$ cat config.mk
export PLATFORM = ihp-sg13g2
export DESIGN_NAME = csi_skew
export DESIGN_NICKNAME = d
export VERILOG_FILES = /design/src/rtl/csi_skew.sv
export SDC_FILE = /design/constraint.sdc
export NUM_CORES = 1
export LEC_CHECK = 0
export ABC_AREA = 1
export ABC_CLOCK_PERIOD_IN_PS = 2600
export BUFFER_PORTS_ARGS = -buffer_cell sg13g2_buf_2
export CAP_MARGIN = 30
export CORE_AREA = 24 24 461 464
export DETAILED_ROUTE_END_ITERATION = 10
export DIE_AREA = 0 0 485 488
export MAX_ROUTING_LAYER = Metal4
export PLACE_DENSITY = 0.84
export REMOVE_ABC_BUFFERS = 1
export SYNTH_ARGS = -nofsm -noshare
export SYNTH_HDL_FRONTEND = slang
export SYNTH_SLANG_ARGS = --single-unit
export TNS_END_PERCENT = 1
$ cat constraint.sdc
create_clock -name clk -period 2.6 [get_ports clk]
set_input_delay 0.39 -clock clk [delete_from_list [all_inputs] [get_ports clk]]
set_output_delay 0.39 -clock clk [all_outputs]
set_load 0.1 [all_outputs]
$ cat src/rtl/csi_skew.sv
// Stereo skew injector: splits an aligned stereo stream into two channel streams,
// delaying one channel by a programmable number of clocks through a circular buffer.
module csi_skew #(
    parameter int DW       = 16,
    parameter int MAX_SKEW = 64,
    parameter int SKEW_W   = 7
) (
    input  logic              clk,
    input  logic              rst,
    input  logic              enb,
    input  logic              skew_sel,
    input  logic [SKEW_W-1:0] skew_dly,
    input  logic              sof_in,
    input  logic              vin,
    input  logic [DW-1:0]     d1_in,
    input  logic [DW-1:0]     d2_in,
    output logic              sof1_out,
    output logic              v1_out,
    output logic [DW-1:0]     d1_out,
    output logic              sof2_out,
    output logic              v2_out,
    output logic [DW-1:0]     d2_out,
    output logic [SKEW_W-1:0] skew_act,
    output logic              run
);

    localparam int AW = $clog2(MAX_SKEW);
    localparam int TW = DW + 2;

    localparam logic S_IDLE = 1'b0;
    localparam logic S_RUN  = 1'b1;

    logic              r_state;
    logic [AW-1:0]     r_wr_ptr;
    logic [SKEW_W-1:0] r_prime;
    logic [SKEW_W-1:0] r_skew_act;
    logic              r_sel;
    logic [TW-1:0]     r_ch1;
    logic [TW-1:0]     r_ch2;
    logic [TW-1:0]     r_mem [MAX_SKEW];

    logic              w_entry;
    logic              w_act;
    logic [SKEW_W-1:0] w_dly_clamp;
    logic [SKEW_W-1:0] w_d;
    logic              w_sel;
    logic [SKEW_W-1:0] w_prime;
    logic [AW-1:0]     w_rd_idx;
    logic [TW-1:0]     w_und;
    logic [TW-1:0]     w_dly_in;
    logic [TW-1:0]     w_dly_raw;
    logic [TW-1:0]     w_und_g;
    logic [TW-1:0]     w_dly_g;

    // The entry cycle already uses the freshly requested delay and channel selection.
    assign w_entry     = (r_state == S_IDLE) & enb & sof_in;
    assign w_act       = (r_state == S_RUN) ? enb : w_entry;
    assign w_dly_clamp = (skew_dly > SKEW_W'(MAX_SKEW)) ? SKEW_W'(MAX_SKEW) : skew_dly;
    assign w_d         = w_entry ? w_dly_clamp : r_skew_act;
    assign w_sel       = w_entry ? skew_sel : r_sel;
    assign w_prime     = w_entry ? '0 : r_prime;
    assign w_rd_idx    = r_wr_ptr - w_d[AW-1:0];

    assign w_und    = w_sel ? {sof_in, vin, d2_in} : {sof_in, vin, d1_in};
    assign w_dly_in = w_sel ? {sof_in, vin, d1_in} : {sof_in, vin, d2_in};

    // D=0 bypasses the buffer; otherwise output is blanked until D samples are stored.
    always_comb begin
        w_dly_raw = '0;
        if (w_d == '0) begin
            w_dly_raw = w_dly_in;
        end else if (w_prime >= w_d) begin
            w_dly_raw = r_mem[w_rd_idx];
        end
        w_und_g = w_und;
        if (!w_und[DW]) begin
            w_und_g[DW-1:0] = '0;
        end
        w_dly_g = w_dly_raw;
        if (!w_dly_raw[DW]) begin
            w_dly_g[DW-1:0] = '0;
        end
    end

    always_ff @(posedge clk) begin
        if (w_act) begin
            r_mem[r_wr_ptr] <= w_dly_in;
        end
    end

    always_ff @(posedge clk or posedge rst) begin
        if (rst) begin
            r_state    <= S_IDLE;
            r_wr_ptr   <= '0;
            r_prime    <= '0;
            r_skew_act <= '0;
            r_sel      <= 1'b0;
            r_ch1      <= '0;
            r_ch2      <= '0;
        end else begin
            if (w_entry) begin
                r_skew_act <= w_dly_clamp;
                r_sel      <= skew_sel;
            end
            if (w_act) begin
                r_state  <= S_RUN;
                r_wr_ptr <= r_wr_ptr + 1'b1;
                r_prime  <= (w_prime < w_d) ? w_prime + SKEW_W'(1) : w_prime;
                r_ch1    <= w_sel ? w_dly_g : w_und_g;
                r_ch2    <= w_sel ? w_und_g : w_dly_g;
            end else begin
                r_state <= S_IDLE;
                r_prime <= '0;
                r_ch1   <= '0;
                r_ch2   <= '0;
            end
        end
    end

    assign sof1_out = r_ch1[TW-1];
    assign v1_out   = r_ch1[DW];
    assign d1_out   = r_ch1[DW-1:0];
    assign sof2_out = r_ch2[TW-1];
    assign v2_out   = r_ch2[DW];
    assign d2_out   = r_ch2[DW-1:0];
    assign skew_act = r_skew_act;
    assign run      = (r_state == S_RUN);

endmodule

======== Yosys cells after proc, flatten, opt, wreduce, memory -nomap -nowiden ========
Memory sizes are Yosys's and may differ from the RTL's.
Index checks and enable logic that the tools add are counted.
word-level totals
  flip-flop bits (word level) ............. 58
  bits in writable memories ............... 1152
  input bits .............................. 45
  word-level logic and storage cells ...... 37
  memories ................................ 1
operators by class
  add/subtract/negate cells ............... 3
  $lt $le $gt $ge ......................... 3
  mux-type cells .......................... 19
  bitwise logic cells ..................... 3
  reductions and logical operators ........ 1
memory list
  memory  depth  bits a word  read ports  clocked after Yosys merged registers in  wr ports  RTL line  source
  r_mem   64     18           1           0                                        1         40        logic [TW-1:0] r_mem [MAX_SKEW];
operators by type and width
  kind                   number
  $mux W18               6
  $mux W16               4
  $mux W7                5
  $add A7 B1 Y7 const B  1
  $ge A7 B7 Y1           1
  $gt A7 B7 Y1 const B   1
  $logic_not A7 Y1       1
  $lt A7 B7 Y1           1
  $add A6 B1 Y6 const B  1
  $sub A6 B6 Y6          1
  $mux W1                4
  $and A1 B1 Y1          2
  $not A1 Y1             1

======== Longest topological paths before layout ========
Gate-level depths: netlist of run 1.
An unclocked memory read counts as a cell.
  depth after elaboration ................. 11
  depth in mapped cells ................... 27
  mapped depth without buffers ............ 20

======== Least setup slack after synthesis of run 1 ========
No wires, ideal clock.
  kind .................................... reg-to-reg
  start point ............................. register r_state, in the netlist run
  end point ............................... register r_ch1[17]
  setup time .............................. 0.121 ns
  arrival time ............................ 2.170 ns
  slack ................................... 0.310 ns
  stages on the path, launching flop included .. 23
  path buffers ............................ 8
  clock period less this slack ............ 2.290 ns
  path through ............................ dfrbpq_1 inv_1 nor2b_1 buf_4 nand3_1 nand3_1 buf_8 nand2_2 buf_8 buf_8 buf_8 buf_8 buf_8 buf_8 o21ai_1 o21ai_1 o21ai_1 o21ai_1 a21oi_1 nor2b_1 nor2_2 nor3_1 nor2_2
between the ends
  word-level cells in the longest chain between the ends .. 10
  elaborated cells between the ends (all ways) .. 15
  classes of those cells .................. add/sub: 1; order compare: 1; mux: 8; bitwise: 3; reduce/logical: 1; memory: 1
ends and longest elaborated chain
  item                        RTL line  source
  from (decl)                 33        logic r_state;
  from (signal assigned)      93        r_state <= S_IDLE;
  from (signal assigned)      106       r_state <= S_RUN;
  from (signal assigned)      112       r_state <= S_IDLE;
  $not A1 Y1                  56        assign w_entry = (r_state == S_IDLE) & enb & sof_in;
  $and A1 B1 Y1 (2 in a row)  56
  $mux W7                     --
  $sub A6 B6 Y6               62        assign w_rd_idx = r_wr_ptr - w_d[AW-1:0];
  $mem_v2 Z64 W18             --
  $mux W18                    72        end else if (w_prime >= w_d) begin
  $mux W18                    70        if (w_d == '0) begin
  $mux W18                    109       r_ch1 <= w_sel ? w_dly_g : w_und_g;
  $mux W18 (*)                105       if (w_act) begin
  to (signal assigned)        109
  to (decl)                   38        logic [TW-1:0] r_ch1;
Every way passes the cells marked *; elsewhere a longest branch is shown, timed or not.
A chain may end at the register's enable or synchronous reset.

======== Final worst setup path of run 1 ========
  start point ............................. register r_state, in the netlist run
  end point ............................... register r_ch1[9]
between the ends
  word-level cells in the longest chain between the ends .. 11
  elaborated cells between the ends (all ways) .. 19
  classes of those cells .................. add/sub: 1; order compare: 1; mux: 12; bitwise: 3; reduce/logical: 1; memory: 1
ends and longest elaborated chain
  item                        RTL line  source
  $not A1 Y1                  56
  $and A1 B1 Y1 (2 in a row)  56
  $mux W7                     --
  $sub A6 B6 Y6               62
  $mem_v2 Z64 W18             --
  $mux W18                    72
  $mux W18                    70
  $mux W16                    80        if (!w_dly_raw[DW]) begin
  $mux W18                    109
  $mux W18 (*)                105
Marked as above.

==> results of run 1 <==
-- cell type report --
cell class / instances / area share
Tie cell: 1152 / 0.0596
Antenna cell: 8 / 0.000310
Sequential cell: 1210 / 0.423
Timing Repair Buffer: 1475 / 0.117
Clock buffer: 210 / 0.0679
Multi-Input combinational cell: 5702 / 0.329
Inverter: 81 / 0.00325
-- cells in the mapped netlist --
library cell,count,area share
inv_1,80,0.0038
and2_1,1,0.000080
nand2_1,3320,0.21
o21ai_1,1261,0.10
dfrbpq_1,1210,0.52
nor4_1,5,0.00048
nor2_2,6,0.00057
nor3_1,20,0.0016
tiehi,1,0.000064
xor2_1,4,0.00051
xnor2_1,14,0.0018
a21oi_1,28,0.0022
nand3_1,770,0.061
nor2b_1,7,0.00056
buf_4,72,0.0092
nand2b_1,170,0.014
nand2_2,27,0.0026
nor4_2,1,0.00019
buf_2,105,0.0084
buf_1,471,0.030
inv_8,1,0.00016
buf_8,82,0.017
nor2_1,33,0.0021
a22oi_1,4,0.00038
a21oi_2,31,0.0040
buf_16,14,0.0056
-- state kept, by name, indices dropped and copies added, names as in the netlist --
name / flops
r_mem: 1152
r_ch1: 18
r_ch2: 18
r_prime: 7
skew_act: 7
r_wr_ptr: 6
r_sel: 1
run: 1
-- through the flow --
stage / TNS, ns / worst slack [ns]
4_1_cts: -0.0160 / -0.0119
5_1_grt: -8.05 / -0.286
6_report: -2.69 / -0.134
3_5_place_dp: -17.74 / -0.601
2_1_floorplan: -2221.68 / -20.23
3_3_place_gp: -11.53 / -0.363
-- cell families (layout without fill, tap and decap cells) --
group	count (synthesis)	count (layout)	share of synthesized area
AO/OA/AOI/OAI	1324	1324	0.107
other	1	1160	0.0000638
buffers and inverters	825	1766	0.0742
XOR/XNOR	18	18	0.00230
AND/OR/NAND/NOR	4360	4360	0.295
flip-flops	1210	1210	0.521
-- per-layer routing --
layer   vias up  wire length, µm  GRT usage
Metal1    29060                -          -
Metal2    28512           134000      0.377
Metal3     4122           125000      0.237
Metal4        0            32400     0.0159
Metal5        -                0          -
-- power by group --
| group | switching [mW] | internal [mW] |
|---|---|---|
| sequential | 1.81 | 32.0 |
| clock | 5.90 | 11.7 |
| combinational | 15.7 | 10.8 |
| total | 23.4 | 54.6 |
-- worst max-delay path by stage --
stage                start  cells past startpoint   endpoint
floorplan              run                     17  r_ch2[10]
detailed placement  sof_in                     26  r_ch2[14]
CTS                    run                     26   r_ch1[2]
global route           run                     25   r_ch2[9]
global placement    sof_in                     22  r_ch2[14]
finish                 run                     23   r_ch1[9]
-- what timing repair did --
item                                    4_1_cts  5_1_grt
gates resized for setup                      28      109
setup buffers                                 8       17
pin swaps                                    16       40
endpoints found under the setup margin       36       36
hold endpoints to repair                      0        0
-- critical path: stages (launching register included) --
cell and delay (ns):
dfrbpq_2 0.19, inv_2 0.04, nand3_1 0.09, buf_4 0.11, nor2_2 0.08, nand2_2 0.06, o21ai_1 0.09, xnor2_1 0.21
buf_2 0.14, xnor2_1 0.16, buf_8 0.13, buf_8 0.08, buf_4 0.11, nand3_1 0.23, nand3_1 0.11, buf_4 0.11
nand2_1 0.13, nand2_1 0.07, nand3_1 0.09, nand3_1 0.06, buf_4 0.12, nand2_2 0.06, nand3_1 0.06, a21oi_2 0.07
==> summary.md, run 1 <==
| Metric | Value |
|---|---|
| Crit path max fanout | 5 |
| First-pass GRT wire length | 432,000 µm |
| Hold Crit Class | in2reg |
| Worst Setup Start Kind | flip-flop |
| Average size of a mapped cell | 14.7 µm² |
| FF+latch count, synth | 1,210 |
| Tap Count | 0 |
| VDD IR max | 32.8 mV |
| GPL Wtd Cong | 0.704 |
| Worst EP arrival | 3.02 ns |
| Reg2Reg Setup Slack | -0.13 ns |
| Longest Clk Path Bufs | 4 |
| Vias in the first global route | 57.7k |
| Post-layout min period | 2.73 ns |
| Root Buffer Master | buf_16 |
| Violated checks | max-fanout violations, negative setup slack |
| CTS tree | done |
| Seq/Total Area, Yosys | 0.521 |
| Worst Hold Path EP | r_ch2[7] |
| Util after Layout | 0.739 |
| Via Count | 61.7k |
| Final #Nets | 9,868 |
| Hold Buf Count CTS | 0 |
| Hold_sp | d2_in[7] |
| DR pass1 iterations | 5 |
| Synth Instances | 7,738 |
| FF-to-FF Start | run |
| Area of the multi-input gates | 46,200 µm² |
| Cell area after synthesis | 114,000 µm² |
| Cell area after layout | 140,000 µm² |
| Setup Crit Path Kind | reg2reg |
| Dpl cells | 9,596 |
| Clock sink count | 1,210 |
| Reg2reg end | r_ch1[9] |
| Skew-Pair Late Insertion Delay | 0.42 ns |
| Kind of end point of the critical path | flip-flop |
| MaxCap Viol Count | 0 |
| Total CTS buffers | 201 |
| All-Layer GR Usage | 0.212 |
| Die Ht | 488 µm |
| Final setup fails | 36 |
| Antenna viol nets, final | 0 |
| Proportion of layout cells with a drive suffix above 1 | 0.100 |
| Port Buffer Count | 88 |
| Static leakage | 4160 nW |
| WP data required | 2.89 ns |
| Die area | 237,000 µm² |
| Worst-Margin Slew | 0.717 ns |
| PwrDens | 556 nW/µm² |
| Min-Delay Path Depth | 3 |
| CTS H-tree lvls | 5 |
| Most frequent cells in the layout | nand2_1 (3,281), o21ai_1 (1,261), dfrbpq_1 (1,209), tiehi (1,152), buf_1 (808) |
| Pwr Total | 78.0 mW |
| CTS clk-pin slew, worst paths | 0.03 ns |
| Core ar. | 190,000 µm² |
| Final hold slack | 0.164 ns |
| Worst reg2reg path depth | 23 |
| Fin worst setup slack | -0.134 ns |
| Initial DRC count | 5,687 |
| Max-slew violations | 0 |
| IO Count | 89 |
| Initial antenna violation count | 1 |
| Relative slew slack | 0.714 |
| Initial Util | 0.599 |
| Outcome | finished with violations |
| Number of fill cells | 7,925 |
| RSZ-0062 raised after global routing | yes |
| Finished Layout Cells | 9,838 |
| DP HPWL | 215,000 µm |
| Dpl cell area | 130,000 µm² |
| Commonest non-fill, non-tap cell in the layout | nand2_1 |
| Max-fanout violation count | 2 |
| Sequential standard cell area | 59,300 µm² |
| F_max | 366 MHz |
| Clock skew | 0.00951 ns |
| Netlist cell types | 26 |
| Post-DR vias/cell | 6.27 |
| # DRC | 0 |
| Post-Route WL | 292,000 µm |
| Total gr overflow | 0 |
| Routed WL per cell | 29.7 µm |
| Final worst path period share | 1.05 |
| Row cnt | 115 |
| Ys Warns | 1 |
| Area grow syn2layout | 23.3% |
| Die width | 485 µm |
| Pin count of the biggest net entering global routing | 17 |
| Final Hold Fails | 0 |
Power figures use the tool's default switching activity.
==> run 2, diff against run 1 <==
CORE_AREA = 24 24 641 644   (was 24 24 461 464)
DIE_AREA = 0 0 665 668   (was 0 0 485 488)
PLACE_DENSITY = 0.5   (was 0.84)
==> run 2 against run 1 <==
The flow still finishes with violations (max-fanout violations, negative setup slack). Clock skew increased by 0.013 ns. Register-to-register slack improved by 0.05 ns. First-iteration DRC count decreased by 52%. Count of clock-buffer cells in the layout unchanged. Critical endpoint is now r_ch2[17]. Largest cell class unchanged. Largest power group unchanged.
==> summary.md, run 2 (same netlist as run 1, synthesis figures left out) <==
| Metric | Value |
|---|---|
| Longest Clk Path Bufs | 4 |
| Total CTS buffers | 201 |
| Pint | 54.9 mW |
| CTS tree | done |
| All-Layer GR Usage | 0.119 |
| Die width | 665 µm |
| Proportion of layout cells with a drive suffix above 1 | 0.108 |
| GR Util Metal3 | 0.153 |
| Final setup fails | 17 |
| Root Buffer Master | buf_16 |
| Tap Count | 0 |
| Violated checks | max-fanout violations, negative setup slack |
| DP HPWL | 240,000 µm |
| Final worst path period share | 1.03 |
| Number of fill cells | 24.5k |
| Metal4 global-route usage | 0.00294 |
| Worst-Margin Slew | 0.529 ns |
| Clock sink count | 1,210 |
| Comb power frac | 0.342 |
| Min-Delay Path Depth | 3 |
| DR pass1 iterations | 5 |
| Most frequent cells in the layout | nand2_1 (3,262), o21ai_1 (1,261), dfrbpq_1 (1,210), tiehi (1,152), buf_1 (805) |
| Total gr overflow | 0 |
| Setup Crit Path Kind | reg2reg |
| Most flops, register | r_mem |
| Row cnt | 163 |
| Pwr Total | 78.3 mW |
| Static leakage | 15,700 nW |
| Die Ht | 668 µm |
| VDD IR max | 42.8 mV |
| Antenna viol nets, final | 0 |
| Final Hold Fails | 0 |
| Fin worst setup slack | -0.0803 ns |
| Post-Route WL | 306,000 µm |
| Worst EP arrival | 3.00 ns |
| Max-slew violations | 0 |
| Setup TNS | -0.498 ns |
| Post-layout min period | 2.68 ns |
| # DRC | 0 |
| Ant diodes | 0 |
| Commonest non-fill, non-tap cell in the layout | nand2_1 |
| Initial Util | 0.299 |
| Clk pwr share | 0.229 |
| Area grow syn2layout | 23.7% |
| GPL Wtd Cong | 0.593 |
| F_max | 373 MHz |
| Top flop regs | r_mem: 1152 flops, r_ch1: 18 flops, r_ch2: 18 flops |
| Switching Fraction | 0.299 |
| Pin count of the biggest net entering global routing | 17 |
| Port Buffer Count | 88 |
| Worst reg2reg path depth | 24 |
| Crit path max fanout | 8 |
| RSZ-0062 raised after global routing | yes |
| Post-DR vias/cell | 5.64 |
| Outcome | finished with violations |
| Hold Crit Class | in2reg |
| Kind of end point of the critical path | flip-flop |
| Skew-Pair Late Insertion Delay | 0.45 ns |
| Worst Setup Start Kind | flip-flop |
| WP data required | 2.92 ns |
| Final #Nets | 9,929 |
| Vias in the first global route | 57.1k |
| First-pass GRT wire length | 441,000 µm |
| Die area | 444,000 µm² |
| IO Count | 89 |
| CTS clk-pin slew, worst paths | 0.03 ns |
| Max-fanout violation count | 1 |
| Routed WL per cell | 30.9 µm |
| Gr busiest metal | Metal2 |
| Via Count | 55.8k |
| Core ar. | 380,000 µm² |
| Initial antenna violation count | 4 |
| MaxCap Viol Count | 0 |
| Switch Pwr | 23.4 mW |
| CTS H-tree lvls | 5 |
| Clock skew | 0.0227 ns |
| Metal2 Use GR | 0.195 |
| Initial DRC count | 2,734 |
| Reg2Reg Setup Slack | -0.08 ns |
| Seq pwr share | 0.430 |
| PwrDens | 557 nW/µm² |
| Relative slew slack | 0.789 |
| Max reg flops | 1,152 |
-- run 2: final cells by class --
type                    count  area (µm²)  area share
flip-flops and latches   1210       59300       0.421
multi-input cells        5702       46200       0.329
repair buffers           1536       16800       0.120
clock buffers             210        9530      0.0677
tie cells                1152        8360      0.0594
inverters                  81         455     0.00324
clock inverters             1        5.44   0.0000387
-- run 2: worst paths after layout --
path / start / to
worst max-delay path: run / r_ch2[17]
worst min-delay path: d1_in[0] / r_ch1[0]
worst max register to register: run / r_ch2[17]
worst min register to register: r_mem[30][17] / r_mem[30][17]
max in group asynchronous: rst / r_ch1[16]
min in group asynchronous: rst / r_wr_ptr[3]
-- run 2: metrics by stage --
step	hold slack, ns	area, µm²	utilization	cells	worst slack (ns)
floorplan	0.266	114000	-	8145	-20.23
global placement	0.275	130000	0.342	9655	-0.687
detailed placement	0.279	130000	0.342	9656	-0.732
CTS	0.00102	140000	0.369	9887	-0.0618
global route	0.0183	141000	0.370	9892	-0.288
finish	0.158	141000	0.370	9892	-0.0803
-- run 2: per-layer routing --
metal	share of wire	routed length [µm]
Metal5	0	0
Metal4	0.033	10200
Metal3	0.48	146000
Metal2	0.49	149000
-- run 2: timing repair --
item	in CTS	in global routing
hold buffers	1	0
endpoints found under the hold margin	1	0
setup endpoints to repair	36	36
gates resized for setup	73	91
pin swaps	36	52
setup buffers	20	5
-- run 2: critical path: stages (launching register included) --
cell and delay [ns]:
dfrbpq_1 0.18, inv_2 0.04, nand3_1 0.15, nor2_2 0.12, nand2_2 0.06, o21ai_1 0.09
buf_8 0.12, xnor2_1 0.09, buf_2 0.11, nor2_1 0.04, nor2_2 0.11, buf_1 0.10
xor2_1 0.15, buf_2 0.23, a21oi_1 0.09, o21ai_1 0.10, nand2_1 0.17, buf_4 0.12
a21oi_1 0.09, nand2_1 0.07, nand2_1 0.05, nor2_2 0.04, buf_1 0.07, nor3_1 0.10
nor2_2 0.05
-- run 2: power by group through the flow --
stage	logic (mW)	registers (mW)	clock network, mW
CTS	26.4	33.7	18.1
global placement	25.5	33.8	0
detailed placement	25.6	33.9	0
finish	26.8	33.7	17.9
floorplan	9.69	33.4	0
global route	29.4	34.0	18.8
==> run 3, diff against run 2 <==
ABC_CLOCK_PERIOD_IN_PS = 3310   (was 2600)
CORE_AREA = 22 22 639 642   (was 24 24 641 644)
DIE_AREA = 0 0 661 664   (was 0 0 665 668)
clock period = 3.31 ns   (was 2.6 ns; I/O delays follow)
==> run 3 against run 2 <==
The run ends with max-fanout violations unresolved. Count of clock-buffer cells in the layout decreased by 1. Sequential share of layout area increased by 1.6 points. Die area decreased by 1.2%. Combinational power decreased by 33%. Hold slack improved by 0.097 ns. Non-clock buffer count decreased by 192. Critical path depth increased by 1. Largest cell class unchanged.
==> summary.md, run 3 (same netlist as run 1, synthesis figures left out) <==
| Metric | Value |
|---|---|
| Root Buffer Master | buf_16 |
| Reg2reg end | r_ch1[0] |
| Relative slew slack | 0.674 |
| GPL Wtd Cong | 0.659 |
| All-Layer GR Usage | 0.124 |
| Antenna viol nets, final | 0 |
| Setup TNS | 0 ns |
| Max reg flops | 1,152 |
| Final worst path period share | 0.900 |
| Area grow syn2layout | 19.2% |
| Worst-Margin Slew | 0.818 ns |
| Final #Nets | 9,737 |
| Die width | 661 µm |
| Initial antenna violation count | 10 |
| Outcome | finished with violations |
| Reg2Reg Setup Slack | 0.33 ns |
| Max-fanout violation count | 1 |
| Max-slew violations | 0 |
| RSZ-0062 raised after global routing | no |
| VDD IR max | 27.2 mV |
| Die area | 439,000 µm² |
| First-pass GRT wire length | 448,000 µm |
| Worst Setup Start Kind | flip-flop |
| Post-layout min period | 2.98 ns |
| Clock sink count | 1,210 |
| MaxCap Viol Count | 0 |
| Pwr Total | 58.4 mW |
| Violated checks | max-fanout violations |
| PwrDens | 431 nW/µm² |
| Commonest non-fill, non-tap cell in the layout | nand2_1 |
| Via Count | 56.0k |
| Clock skew | 0.0187 ns |
| CTS H-tree lvls | 5 |
| Crit path max fanout | 8 |
| CTS clk-pin slew, worst paths | 0.03 ns |
| Most flops, register | r_mem |
| Most frequent cells in the layout | nand2_1 (3,320), o21ai_1 (1,261), dfrbpq_1 (1,210), tiehi (1,152), buf_1 (926) |
| Core ar. | 380,000 µm² |
| Post-Route WL | 315,000 µm |
| Worst EP arrival | 3.29 ns |
| Kind of end point of the critical path | flip-flop |
| Die Ht | 664 µm |
| Skew-Pair Late Insertion Delay | 0.45 ns |
| Hold Crit Class | in2reg |
| Final setup fails | 0 |
| Tap Count | 0 |
| Initial Util | 0.299 |
| # DRC | 0 |
| Vias in the first global route | 56.6k |
| Proportion of layout cells with a drive suffix above 1 | 0.0718 |
| Row cnt | 163 |
| Post-DR vias/cell | 5.77 |
| CTS tree | done |
| DP HPWL | 248,000 µm |
| Initial DRC count | 3,163 |
| Pin count of the biggest net entering global routing | 17 |
| Worst reg2reg path depth | 25 |
| Top flop regs | r_mem: 1152 flops, r_ch1: 18 flops, r_ch2: 18 flops |
| DR pass1 iterations | 5 |
| Static leakage | 15,800 nW |
| Setup Crit Path Kind | reg2reg |
| WP data required | 3.62 ns |
| Port Buffer Count | 88 |
| F_max | 336 MHz |
| IO Count | 89 |
| Min-Delay Path Depth | 3 |
| Total CTS buffers | 201 |
| Longest Clk Path Bufs | 4 |
| Routed WL per cell | 32.4 µm |
| FF-to-FF Start | run |
| Final Hold Fails | 0 |
| Hold_sp | d2_in[11] |
| Total gr overflow | 0 |
| Worst Hold Path EP | r_ch2[11] |
## run 3: changes by cell type in the layout (fill, tap and decap cells not counted), moves of 2 or more
cell / previous run / this run
antennanp: 0 / 2
buf_1: 805 / 926
buf_16: 234 / 211
buf_2: 371 / 275
buf_4: 152 / 71
buf_8: 183 / 70
nand2_1: 3262 / 3320
nand2_2: 85 / 27
## run 3: what timing repair did
item                                    4_1_cts  5_1_grt
endpoints found under the hold margin         0        0
gates resized for setup                       0        3
endpoints found under the setup margin        0       34
setup buffers                                 0        5
hold buffers                                  0        0
## run 3: power by group
| part | switching [mW] | internal [mW] |
|---|---|---|
| Clock | 4.84 | 9.19 |
| Sequential | 1.30 | 25.1 |
| Combinational | 11.8 | 6.12 |
## run 3: final cells by class
class                   count  area, µm²
diodes                      2       10.9
clock buffers             209       9480
clock inverters             2       18.1
fillers                 24892     244000
inverters                  81        454
multi-input cells        5702      46000
flip-flops and latches   1210      59300
tie cells                1152       8360
repair buffers           1344      12000
## run 3: worst max path at each step
stage / start / end / slack (ns) / depth (start not counted)
3_5_place_dp: enb / r_ch1[0] / -0.19 / 26
4_1_cts: run / r_ch1[0] / 0.14 / 24
6_report: run / r_ch1[0] / 0.33 / 25
3_3_place_gp: enb / r_ch1[3] / -0.19 / 22
2_1_floorplan: run / r_ch2[10] / -19.52 / 17
5_1_grt: run / r_ch2[14] / 0.08 / 21
## run 3: worst max-delay path: stages, from the launching register on
cell and delay, ns:
dfrbpq_1 0.27, inv_1 0.08, nor2b_2 0.17, nand3_1 0.16
nand2_2 0.08, nand2_2 0.14, nand2_2 0.11, buf_8 0.13
buf_8 0.09, buf_2 0.18, buf_8 0.14, buf_1 0.16
nand2_1 0.10, nand2_1 0.05, nand2_1 0.05, nand2_1 0.09
nand2_1 0.11, nand2_1 0.12, nand2_1 0.07, nand2_1 0.05
nand2_1 0.05, nand3_1 0.09, nand3_1 0.11, nand2_2 0.05
nand3_1 0.10, a21oi_2 0.08
## run 3: routing by layer
layer / vias up / wire [µm] / global-route usage
Metal3: 1123 / 151000 / 0.159
Metal2: 26119 / 152000 / 0.202
Metal1: 28734 / - / -
Metal5: - / 0 / -
Metal4: 0 / 12100 / 0.00275
## run 3: metrics by stage
stage | setup slack (ns) | util | cells | hold WS [ns] | instance area [µm²]
floorplan | -19.52 | - | 8145 | 0.266 | 114000
global placement | -0.186 | 0.332 | 9483 | 0.275 | 126000
detailed placement | -0.194 | 0.332 | 9484 | 0.279 | 126000
CTS | 0.136 | 0.357 | 9695 | 0.117 | 136000
global route | 0.0768 | 0.357 | 9701 | 0.114 | 136000
finish | 0.331 | 0.357 | 9702 | 0.255 | 136000
